**src/rtl/shift_arb_pkg.sv**
```systemverilog
// Shared types and constants for the shift arbiter slice: op encodings,
// datapath widths and the response-stage state type.
package shift_arb_pkg;

  localparam int unsigned SFT_W   = 32;
  localparam int unsigned SFT_SHW = 5;

  typedef logic [1:0] sft_op_t;

  localparam sft_op_t SFT_SLL = 2'b00;
  localparam sft_op_t SFT_SRL = 2'b01;
  localparam sft_op_t SFT_SRA = 2'b10;

  typedef enum logic {
    RSP_EMPTY = 1'b0,
    RSP_FULL  = 1'b1
  } rsp_state_e;

  function automatic logic [SFT_W-1:0] bit_rev(input logic [SFT_W-1:0] v);
    for (int unsigned i = 0; i < SFT_W; i++) bit_rev[i] = v[SFT_W-1-i];
  endfunction

endpackage

```
**src/rtl/shift_core.sv**
```systemverilog
// Combinational 32-bit logarithmic shifter (16/8/4/2/1 stages).
// Op 11 behaves as SRA.
module shift_core
  import shift_arb_pkg::*;
(
  output logic [SFT_W-1:0]   y,
  input  logic [SFT_W-1:0]   a,
  input  logic [SFT_SHW-1:0] shamt,
  input  sft_op_t            op
);

  logic             left;
  logic             fill;
  logic [SFT_W-1:0] stage [0:SFT_SHW];

  // Left shifts reuse the right-shift stages on the bit-reversed operand.
  always_comb begin
    left     = (op == SFT_SLL);
    fill     = op[1] & a[SFT_W-1];
    stage[0] = left ? bit_rev(a) : a;
    for (int unsigned i = 0; i < SFT_SHW; i++) begin
      int unsigned      k;
      logic [SFT_W-1:0] mask;
      k    = (SFT_W / 2) >> i;
      mask = fill ? ~({SFT_W{1'b1}} >> k) : '0;
      stage[i+1] = shamt[SFT_SHW-1-i] ? ((stage[i] >> k) | mask) : stage[i];
    end
    y = left ? bit_rev(stage[SFT_SHW]) : stage[SFT_SHW];
  end

endmodule

```
**src/rtl/shift_arbiter.sv**
```systemverilog
// Round-robin sharing of one barrel shifter between NREQ requesters with a
// one-entry registered response stage. Optional op_cnt under SHIFT_ARB_CNT_EN.
module shift_arbiter
  import shift_arb_pkg::*;
#(
  parameter int unsigned NREQ = 2,
  parameter int unsigned IDW  = $clog2(NREQ)
) (
  input  logic                 clk,
  input  logic                 rst_n,
  input  logic [NREQ-1:0]      req_valid,
  output logic [NREQ-1:0]      req_ready,
  input  logic [NREQ*32-1:0]   req_a,
  input  logic [NREQ*5-1:0]    req_shamt,
  input  logic [NREQ*2-1:0]    req_op,
  output logic                 rsp_valid,
  input  logic                 rsp_ready,
  output logic [31:0]          rsp_y,
  output logic [IDW-1:0]       rsp_id
`ifdef SHIFT_ARB_CNT_EN
  ,
  output logic [31:0]          op_cnt
`endif
);

  rsp_state_e           state_q, state_d;
  logic [IDW-1:0]       rr_ptr_q;
  logic [IDW-1:0]       win;
  logic [IDW-1:0]       nxt_ptr;
  logic                 found;
  logic                 can_accept;
  logic                 accept;
  logic [SFT_W-1:0]     sel_a;
  logic [SFT_SHW-1:0]   sel_shamt;
  sft_op_t              sel_op;
  logic [SFT_W-1:0]     sft_y;

  assign can_accept = (state_q == RSP_EMPTY) || rsp_ready;
  assign accept     = found && can_accept;
  assign nxt_ptr    = (win == IDW'(NREQ - 1)) ? '0 : win + 1'b1;

  // First valid requester at or after rr_ptr wins; its payload feeds the shifter.
  always_comb begin
    found     = 1'b0;
    win       = '0;
    sel_a     = '0;
    sel_shamt = '0;
    sel_op    = SFT_SLL;
    for (int unsigned k = 0; k < NREQ; k++) begin
      int unsigned j;
      j = (32'(rr_ptr_q) + k) % NREQ;
      if (!found && req_valid[j]) begin
        found     = 1'b1;
        win       = IDW'(j);
        sel_a     = req_a[SFT_W*j +: SFT_W];
        sel_shamt = req_shamt[SFT_SHW*j +: SFT_SHW];
        sel_op    = req_op[2*j +: 2];
      end
    end
  end

  always_comb begin
    req_ready = '0;
    if (accept) req_ready[win] = 1'b1;
  end

  shift_core u_core (
    .y     (sft_y),
    .a     (sel_a),
    .shamt (sel_shamt),
    .op    (sel_op)
  );

  always_ff @(posedge clk or negedge rst_n) begin
    if (!rst_n) state_q <= RSP_EMPTY;
    else        state_q <= state_d;
  end

  always_comb begin
    state_d = state_q;
    if (accept)                                  state_d = RSP_FULL;
    else if (state_q == RSP_FULL && rsp_ready)   state_d = RSP_EMPTY;
  end

  always_comb begin
    rsp_valid = (state_q == RSP_FULL);
  end

  always_ff @(posedge clk or negedge rst_n) begin
    if (!rst_n) begin
      rsp_y    <= '0;
      rsp_id   <= '0;
      rr_ptr_q <= '0;
    end else if (accept) begin
      rsp_y    <= sft_y;
      rsp_id   <= win;
      rr_ptr_q <= nxt_ptr;
    end
  end

`ifdef SHIFT_ARB_CNT_EN
  always_ff @(posedge clk or negedge rst_n) begin
    if (!rst_n)                     op_cnt <= '0;
    else if (rsp_valid && rsp_ready) op_cnt <= op_cnt + 32'd1;
  end
`endif

endmodule

```
**config.mk**
```make
export PLATFORM = ihp-sg13g2
export DESIGN_NAME = shift_arbiter
export DESIGN_NICKNAME = d
export VERILOG_FILES = /design/src/rtl/shift_arb_pkg.sv /design/src/rtl/shift_core.sv /design/src/rtl/shift_arbiter.sv
export SDC_FILE = /design/constraint.sdc
export NUM_CORES = 1
export LEC_CHECK = 0
export BUFFER_PORTS_ARGS = -buffer_cell sg13g2_buf_2
export CAP_MARGIN = 20
export CORE_MARGIN = 24
export CORE_UTILIZATION = 45
export CTS_CLUSTER_DIAMETER = 80
export DETAILED_ROUTE_END_ITERATION = 6
export PLACE_DENSITY = 0.68
export SLEW_MARGIN = 10
export SYNTH_ARGS = -nofsm -noshare
export SYNTH_HDL_FRONTEND = slang
export SYNTH_SLANG_ARGS = --single-unit
```
**constraint.sdc**
```tcl
create_clock -name clk -period 2.9 [get_ports clk]
set_input_delay 0.145 -clock clk [delete_from_list [all_inputs] [get_ports clk]]
set_output_delay 0.145 -clock clk [all_outputs]
set_load 0.01 [all_outputs]
```
==> results_dict.tcl, run 1 <==
set metrics [dict create \
    drive_gt1_share_pct 15.6 \
    critPathMaxFanout 8 \
    final_cell_mix "124 x buf_2, 116 x buf_1, 95 x and2_1, 71 x o21ai_1, 70 x a22oi_1" \
    max_cap_viol_count 0 \
    die_area_um2 40900 \
    worstMarginPinSlew_ps 562 \
    wl_metal2_mm 15.4 \
    fmax_mhz 386 \
    crit_path_max_incr_delay_ps 340 \
    cts_tree "done" \
    cts_setup_buffers 0 \
    leakage_nw 763 \
    power_density_nw_per_um2 225 \
    max_slew_margin_pct 77.6 \
    cp-end-kind "flop" \
    routabilityCongestion 0.590 \
    r2r-start "rr_ptr_q$_DFFE_PN0P_" \
    dp.final_hpwl_mm 26.3 \
    finalCriticalPeriod_ps 2590 \
    drc 0 \
    r2r_slack_ps 310 \
    crit_arrival_ps 2620 \
    status "completed" \
    syn_avg_cell_area_um2 13.1 \
    numCtsBuffers 9 \
    wl_metal4_mm 1.67 \
    peakVddDrop_v 0.00387 \
    post_cts_resized 0 \
    synth.top_cell.area_share_pct 16.0 \
    final_cell_count_no_fill 979 \
    path_cells "nand2b_2 > buf_1 > a22oi_1 > buf_1 > buf_1 > mux4_1 > mux4_1 > and2_1 > a221oi_1 > mux2_1 > nor2_1 > a221oi_1" \
    dr_total_vias 6867 \
    hold_viol_final 0 \
    startpoint_type "flop" \
    clock_path_buffers 2 \
    first_iter_violations 487 \
    clock-sinks 35 \
    diodes 0 \
    fp.coreArea_um2 23300 \
    firstDrtPassIters 4 \
    synth_ff_type "dfrbpq_1" \
    grt_pass1_wl_mm 46.9 \
    grt_overflow 0 \
    grt_usage_pct 9.65 \
    fillers 1459 \
    antenna_found_initial 0 \
    fin_tns_setup_ps 0 \
    cp_top_family "multiplexers" \
    syn_inst 817 \
    grt_pass1_vias 6715 \
    grt_max_degree 9 \
    viasPerCell 7.01 \
    r2r_cells 12 \
    die_h_um 202 \
    multiInputGateArea_um2 7730 \
    register_area_um2 1710 \
    drv_slew 0 \
    boundaryPins 119 \
    crit_top_cell "buf_1" \
    fp.dieW_um 202 \
    htree_levels 3 \
    critPathKind "reg2reg" \
    syn_area_um2 10700 \
    ys.warnings.count 1 \
    skew_ps 2.68 \
    critPathRequiredTime_ps 2930 \
    rows 40 \
    rsz0062_at_grt "false" \
    placement.io_buffers 118 \
    clk_latency_ps 170 \
    final_common_cell "buf_2" \
    finalNetCount 1059 \
    setup_viol 0 \
    area_growth_pct 10.7 \
    metal3_length_mm 13.7 \
    cp_num_buf_inv 3 \
    ant_nets 0 \
    place_inst 965 \
    yosys-top-cells-area "dfrbpq_1 16%, mux4_1 12%, mux2_1 9.1%" \
    min_period_over_period_pct 89.4 \
    worst_path_max_delay_cell "a22oi_1" \
    nWellTaps 0 \
    reg2reg_to "rsp_y[30]$_DFFE_PN0P_" \
    hold_class "in2async" \
    start_util_pct 46.0 \
    p_total_mw 2.67 \
    top_layer "Metal5" \
    path_clk_slew_ps 30 \
    synth-seq-area-share_pct 16.0 \
    drv_fanout 0 \
    postRouteWirelength_mm 30.7 \
    yosys_register_bits 35 \
    avgRoutedWirePerCell_um 31.4 \
    synthDistinctLibCells 35 \
    cts_hold_buf 0 \
    synthesis.nets 900 \
    synth.largest_area_cell "dfrbpq_1" \
    ctsRootBufferMaster "buf_8" \
]
==> metal layers <==
metal   GRT usage, %  up-vias
Metal1             -     3328
Metal2          24.2     3249
Metal3          15.2      286
Metal4         0.191        4
Metal5             0        -
==> sequential cells by signal, indices dropped and copies added (netlist names) <==
name and count:
rr_ptr_q 1, rsp_id 1, rsp_y 32, rsp_valid 1
==> final cells by class <==
cell class                 count  area share [%]
inverter                      30            1.38
clock buffer                   9            1.79
sequential                    35            14.5
multi-input combinational    658            65.2
clock inverter                 5           0.230
timing repair buffer         242            16.9
==> report_power, final <==
part / switching, mW / internal [mW] / total (mW)
clock: 0.138 / 0.233 / 0.371
sequential: 0.0516 / 0.849 / 0.901
combinational: 0.776 / 0.618 / 1.39
==> cell usage after synthesis (2+ instances only) <==
cell,instances
inv_1,30
a21o_1,18
or2_1,24
buf_2,43
and2_1,95
a21oi_1,54
nor2_2,3
a221oi_1,19
nand3b_1,14
nand2_2,3
nor2b_1,3
a21oi_2,8
buf_4,20
nand2b_1,17
nand4_1,11
nor2_1,60
mux4_1,34
a22oi_1,70
nand3_1,12
buf_8,12
nor3_1,21
o21ai_1,71
or4_1,2
buf_1,19
dfrbpq_1,35
and3_1,2
nor4_1,5
nand2_1,52
mux2_1,54
==> worst register-to-register path: cells and delay by family, from the launching register on <==
kind / cells / stage delay [ps]
simple gates: 3 / 300
flops: 1 / 200
buf+inv: 3 / 620
compound gates: 3 / 620
mux: 3 / 700
==> metrics by stage <==
stage	cell area [um^2]	hold WS [ps]	setup slack, ps	utilization [%]
after CTS	11900	164	352	50.9
after detailed placement	11600	277	365	49.9
after global routing	11900	165	160	50.9
after floorplan	10700	242	1110	-
after global placement	11600	275	441	49.9
final	11900	174	308	50.9
==> worst max-delay path by stage <==
| stage | from | to | depth (start not counted) |
|---|---|---|---|
| 2_1_floorplan | rr_ptr_q$_DFFE_PN0P_ | rsp_y[23]$_DFFE_PN0P_ | 14 |
| 3_3_place_gp | req_valid[1] | rsp_y[20]$_DFFE_PN0P_ | 13 |
| 4_1_cts | rr_ptr_q$_DFFE_PN0P_ | rsp_y[31]$_DFFE_PN0P_ | 12 |
| 5_1_grt | rr_ptr_q$_DFFE_PN0P_ | rsp_y[30]$_DFFE_PN0P_ | 12 |
| 3_5_place_dp | rr_ptr_q$_DFFE_PN0P_ | rsp_y[20]$_DFFE_PN0P_ | 12 |
| 6_report | rr_ptr_q$_DFFE_PN0P_ | rsp_y[30]$_DFFE_PN0P_ | 12 |
==> kinds of logic (layout without fill, tap and decap cells) <==
kind of cell           after synthesis  after routing  share of synthesized area (%)
AOI/OAI and AO/OA                  240            240                           23.5
buffers and inverters              124            286                           11.8
DFF                                 35             35                           16.0
muxes                               89             89                           21.4
and+or+nand+nor                    329            329                           27.3
Power figures use the tool's default switching activity.
==> run 2, diff against run 1 <==
- SKIP_LAST_GASP: not set -> 1
- clock period: 2.9 -> 2.55 ns (I/O delays scaled with it)
==> run 2 against run 1 <==
Via count shrank 0.41%. Sequential cell count is the same. Global-route usage grew 0.14 points. Wire length grew 0.79%. Critical path depth grew 1. Highest routed layer unchanged. Power grew 15%. Critical endpoint is now rsp_y[22]$_DFFE_PN0P_. First-iteration DRC count grew 16%. Worst setup slack lost 100 ps.
==> results_dict.tcl, run 2 (synthesized netlist as in run 1, its figures left out) <==
set metrics [dict create \
    power_density_nw_per_um2 254 \
    hold_viol_final 0 \
    fp.dieW_um 202 \
    hold_path_depth 4 \
    peakVddDrop_v 0.00808 \
    fillers 1451 \
    nWellTaps 0 \
    largest_reg_flops 32 \
    finalCriticalPeriod_ps 2340 \
    finalNetCount 1070 \
    area_growth_pct 12.8 \
    power.switching_mw 1.11 \
    cts_setup_buffers 0 \
    cts_tree "done" \
    multiInputGateArea_um2 7740 \
    rsz0062_at_grt "false" \
    firstDrtPassIters 5 \
    cts_hold_buf 0 \
    clk_latency_ps 170 \
    final_cell_mix "139 x buf_2, 104 x buf_1, 95 x and2_1, 71 x o21ai_1, 70 x a22oi_1" \
    finalHoldWorstSlack_ps 181 \
    setup_viol 0 \
    fp.coreArea_um2 23300 \
    diodes 0 \
    die_area_um2 40900 \
    antenna_found_initial 0 \
    post_cts_resized 0 \
    skew_ps 2.07 \
    p_int_mw 1.96 \
    p_seq_share_pct 33.3 \
    metal3_length_mm 14.0 \
    max_slew_margin_pct 81.9 \
    r2r_cells 13 \
    wl_metal2_mm 15.1 \
    comb_power_share_pct 52.9 \
    first_iter_violations 565 \
    leakage_nw 757 \
    dp.final_hpwl_mm 26.5 \
    drive_gt1_share_pct 17.9 \
    htree_levels 3 \
    drv_slew 0 \
    clock-sinks 35 \
    grt_usage_pct 9.79 \
    rows 40 \
    avgRoutedWirePerCell_um 31.3 \
    start_util_pct 46.0 \
    drc 0 \
    status "completed" \
    register_area_um2 1710 \
    path_clk_slew_ps 30 \
    cp-end-kind "flop" \
    regMostFlops "rsp_y" \
    postRouteWirelength_mm 30.9 \
    grt_pass1_wl_mm 47.2 \
    grt_overflow 0 \
    fin_util_pct 51.9 \
    max_cap_viol_count 0 \
    dr_total_vias 6839 \
    ctsRootBufferMaster "buf_8" \
    final_common_cell "buf_2" \
    grt_pass1_vias 6669 \
    boundaryPins 119 \
    drv_fanout 0 \
    fmax_mhz 427 \
    critPathMaxFanout 8 \
    wl_metal4_mm 1.77 \
    critPathKind "reg2reg" \
    clock_path_buffers 2 \
    viasPerCell 6.91 \
    routabilityCongestion 0.586 \
    die_h_um 202 \
    startpoint_type "flop" \
    grt_max_degree 9 \
    ant_nets 0 \
    top_layer "Metal5" \
    pwr-share-clk_pct 13.8 \
    critPathRequiredTime_ps 2590 \
    hold_class "in2reg" \
    min_period_over_period_pct 91.9 \
    crit_arrival_ps 2380 \
    numCtsBuffers 9 \
    placement.io_buffers 118 \
    worstMarginPinSlew_ps 454 \
    fin_tns_setup_ps 0 \
    swShare_pct 36.2 \
]
-- run 2: changes by cell type in the layout (fill, tap and decap cells not counted) --
cell / before / now
a21oi_1: 54 / 53
a21oi_2: 8 / 9
buf_1: 116 / 104
buf_2: 124 / 139
buf_4: 1 / 3
buf_8: 10 / 16
-- run 2: power groups by stage --
stage / Sequential [mW] / Clock (mW) / Combinational (mW)
after floorplan: 1.05 / 0 / 1.08
after global placement: 1.03 / 0 / 1.59
after detailed placement: 1.03 / 0 / 1.60
after CTS: 1.03 / 0.430 / 1.60
after global routing: 1.04 / 0.448 / 1.75
final: 1.02 / 0.424 / 1.63
-- run 2: critical path: stages (launching register included) --
cell      delay (ps)
dfrbpq_1         200
nand2b_2         140
buf_1            150
buf_1            170
buf_1            190
a22oi_1          170
nand3b_1         140
a21oi_1          120
a21o_1           120
mux2_1           220
a21oi_1          100
mux4_1           250
mux2_1           150
o21ai_1           90
-- run 2: per-stage QoR --
step,worst slack [ps],power (mW),area (um^2),cells
6_report,208,3.07,12100,990
3_5_place_dp,160,2.63,11800,976
3_3_place_gp,210,2.62,11800,976
4_1_cts,204,3.06,12100,990
5_1_grt,19.2,3.24,12100,990
2_1_floorplan,762,2.13,10700,817
-- run 2: per-layer routing --
metal | global-route usage [%] | up-vias
Metal4 | 0.340 | 2
Metal3 | 15.6 | 296
Metal2 | 24.2 | 3183
Metal5 | 0 | -
Metal1 | - | 3358
-- run 2: path summary, 6_finish.rpt --
| path | startpoint | to | slack [ps] |
|---|---|---|---|
| worst max register to register | rr_ptr_q$_DFFE_PN0P_ | rsp_y[22]$_DFFE_PN0P_ | 210 |
| worst min-delay path | rsp_ready | rsp_valid$_DFFE_PN0P_ | 180 |
| min in group asynchronous | rst_n | rsp_y[26]$_DFFE_PN0P_ | 200 |
| worst min register to register | rsp_y[9]$_DFFE_PN0P_ | rsp_y[9]$_DFFE_PN0P_ | 290 |
| max in group asynchronous | rst_n | rsp_y[2]$_DFFE_PN0P_ | 1810 |
| worst max-delay path | rr_ptr_q$_DFFE_PN0P_ | rsp_y[22]$_DFFE_PN0P_ | 210 |
-- run 2: final cells by class --
cell class,instances,area share [%]
Multi-Input combinational cell,658,64.1
Inverter,30,1.35
Clock inverter,5,0.225
Sequential cell,35,14.2
Timing Repair Buffer,253,18.4
Clock buffer,9,1.76
==> run 3, diff against run 2 <==
- CAP_MARGIN: 20 -> not set
- CORE_UTILIZATION: 45 -> 35
- CTS_CLUSTER_DIAMETER: 80 -> 100
- PLACE_DENSITY: 0.68 -> 0.56
==> run 3 against run 2 <==
Clock power is essentially flat. Highest routed layer unchanged. Via count grew 0.34%. Design area shrank 0.17%. Wire length grew 4.3%. Largest cell class unchanged. Cell count grew 1.3%.
==> results_dict.tcl, run 3 (synthesized netlist as in run 1, its figures left out) <==
set metrics [dict create \
    status "completed" \
    firstDrtPassIters 5 \
    cp_num_buf_inv 2 \
    finalCriticalPeriod_ps 2370 \
    postRouteWirelength_mm 32.3 \
    leakage_nw 1150 \
    placement.io_buffers 118 \
    hold_class "in2async" \
    crit_arrival_ps 2420 \
    htree_levels 3 \
    cp-end-kind "flop" \
    first_iter_violations 444 \
    finalInstanceArea_um2 12100 \
    peakVddDrop_v 0.00477 \
    grt_pass1_vias 7058 \
    hold_viol_final 0 \
    avgRoutedWirePerCell_um 32.2 \
    setup_viol 0 \
    clock_path_buffers 2 \
    min_period_over_period_pct 93.0 \
    max_cap_viol_count 0 \
    fin_tns_setup_ps 0 \
    drv_fanout 0 \
    drv_slew 0 \
    drc 0 \
    regMostFlops "rsp_y" \
    cp_top_family "compound AO/OA/AOI/OAI gates" \
    dp.final_hpwl_mm 27.8 \
    finalNetCount 1083 \
    rows 45 \
    rsz0062_at_grt "false" \
    crit_path_max_incr_delay_ps 250 \
    wl_metal2_mm 15.6 \
    fp.coreArea_um2 29700 \
    critPathRequiredTime_ps 2600 \
    area_growth_pct 12.6 \
    clock-sinks 35 \
    grt_overflow 0 \
    viasPerCell 6.84 \
    grt_usage_pct 8.60 \
    ctsRootBufferMaster "buf_8" \
    antenna_found_initial 0 \
    worstMarginPinSlew_ps 433 \
    routabilityCongestion 0.557 \
    grt_max_degree 9 \
    path_cells "nand2b_2 > a22oi_1 > buf_1 > buf_1 > or2_1 > a21oi_1 > a21oi_1 > a21oi_2 > o21ai_1 > mux4_1 > and2_1 > o21ai_1" \
    max_slew_margin_pct 82.7 \
    die_area_um2 49700 \
    skew_ps 2.45 \
    critPathMaxFanout 8 \
    cts_hold_buf 0 \
    dr_total_vias 6862 \
    drive_gt1_share_pct 16.7 \
    clk_latency_ps 170 \
    place_area_um2 11800 \
    power_density_nw_per_um2 254 \
    die_h_um 223 \
    final_common_cell "buf_2" \
    startpoint_type "flop" \
    numCtsBuffers 9 \
    wl_metal4_mm 1.49 \
    fp.dieW_um 223 \
    path_clk_slew_ps 30 \
    nWellTaps 0 \
    cts_tree "done" \
    critPathKind "reg2reg" \
    worst_path_max_delay_cell "a22oi_1" \
    diodes 0 \
    metal3_length_mm 15.1 \
    boundaryPins 119 \
    final_cell_mix "136 x buf_2, 126 x buf_1, 95 x and2_1, 71 x o21ai_1, 70 x a22oi_1" \
    grt_pass1_wl_mm 49.0 \
    fmax_mhz 422 \
    largest_reg_flops 32 \
    start_util_pct 36.0 \
    ant_nets 0 \
    finalHoldWorstSlack_ps 194 \
]
-- run 3: through the flow --
stage / power [mW] / setup WS, ps / utilization (%) / std cells
final: 3.06 / 178 / 40.6 / 1003
after CTS: 3.05 / 143 / 40.4 / 999
after floorplan: 2.13 / 762 / - / 817
after global routing: 3.25 / 5.28 / 40.6 / 1003
after global placement: 2.63 / 174 / 39.6 / 985
after detailed placement: 2.63 / 150 / 39.6 / 985
-- run 3: where the power goes --
part	internal, mW	switching [mW]
combinational	0.723	0.900
clock	0.265	0.157
sequential	0.966	0.0534
total	1.95	1.11
-- run 3: final timing paths --
check                                      start                     to  slack (ps)  cells after the start
min in group clk                       rsp_ready  rsp_valid$_DFFE_PN0P_         210                      4
hold reg to reg            rsp_y[22]$_DFFE_PN0P_  rsp_y[22]$_DFFE_PN0P_         280                      2
max in group asynchronous                  rst_n     rsp_id$_DFFE_PN0P_        1650                      4
setup reg to reg            rr_ptr_q$_DFFE_PN0P_  rsp_y[18]$_DFFE_PN0P_         180                     12
hold / removal                             rst_n  rsp_y[29]$_DFFE_PN0P_         190                      1
setup / recovery            rr_ptr_q$_DFFE_PN0P_  rsp_y[18]$_DFFE_PN0P_         180                     12
-- run 3: layout make-up --
class                   count  area (um^2)
clock buffers               9          212
fillers                  1977        17700
flip-flops and latches     35         1710
repair buffers            266         2210
inverters                  30          163
clock inverters             5         27.2
multi-input cells         658         7740
-- run 3: routing by layer --
layer | global-route usage (%) | vias to the layer above | share of wire [%]
Metal5 | 0 | - | 0.21
Metal4 | 0.394 | 7 | 4.6
Metal3 | 14.3 | 222 | 47
Metal2 | 20.4 | 3256 | 48
Metal1 | - | 3377 | -
-- run 3: what timing repair did --
item                       in CTS  in global routing
resized for setup               0                  1
setup endpoints to repair       0                  7
setup buffers                   0                  4
-- run 3: worst register-to-register path: cells and delay by family (launching register included) --
kind            cells  stage delay [ps]
mux                 1              250
flops               1              200
compound gates      6              990
simple gates        3              380
buf+inv             2              430
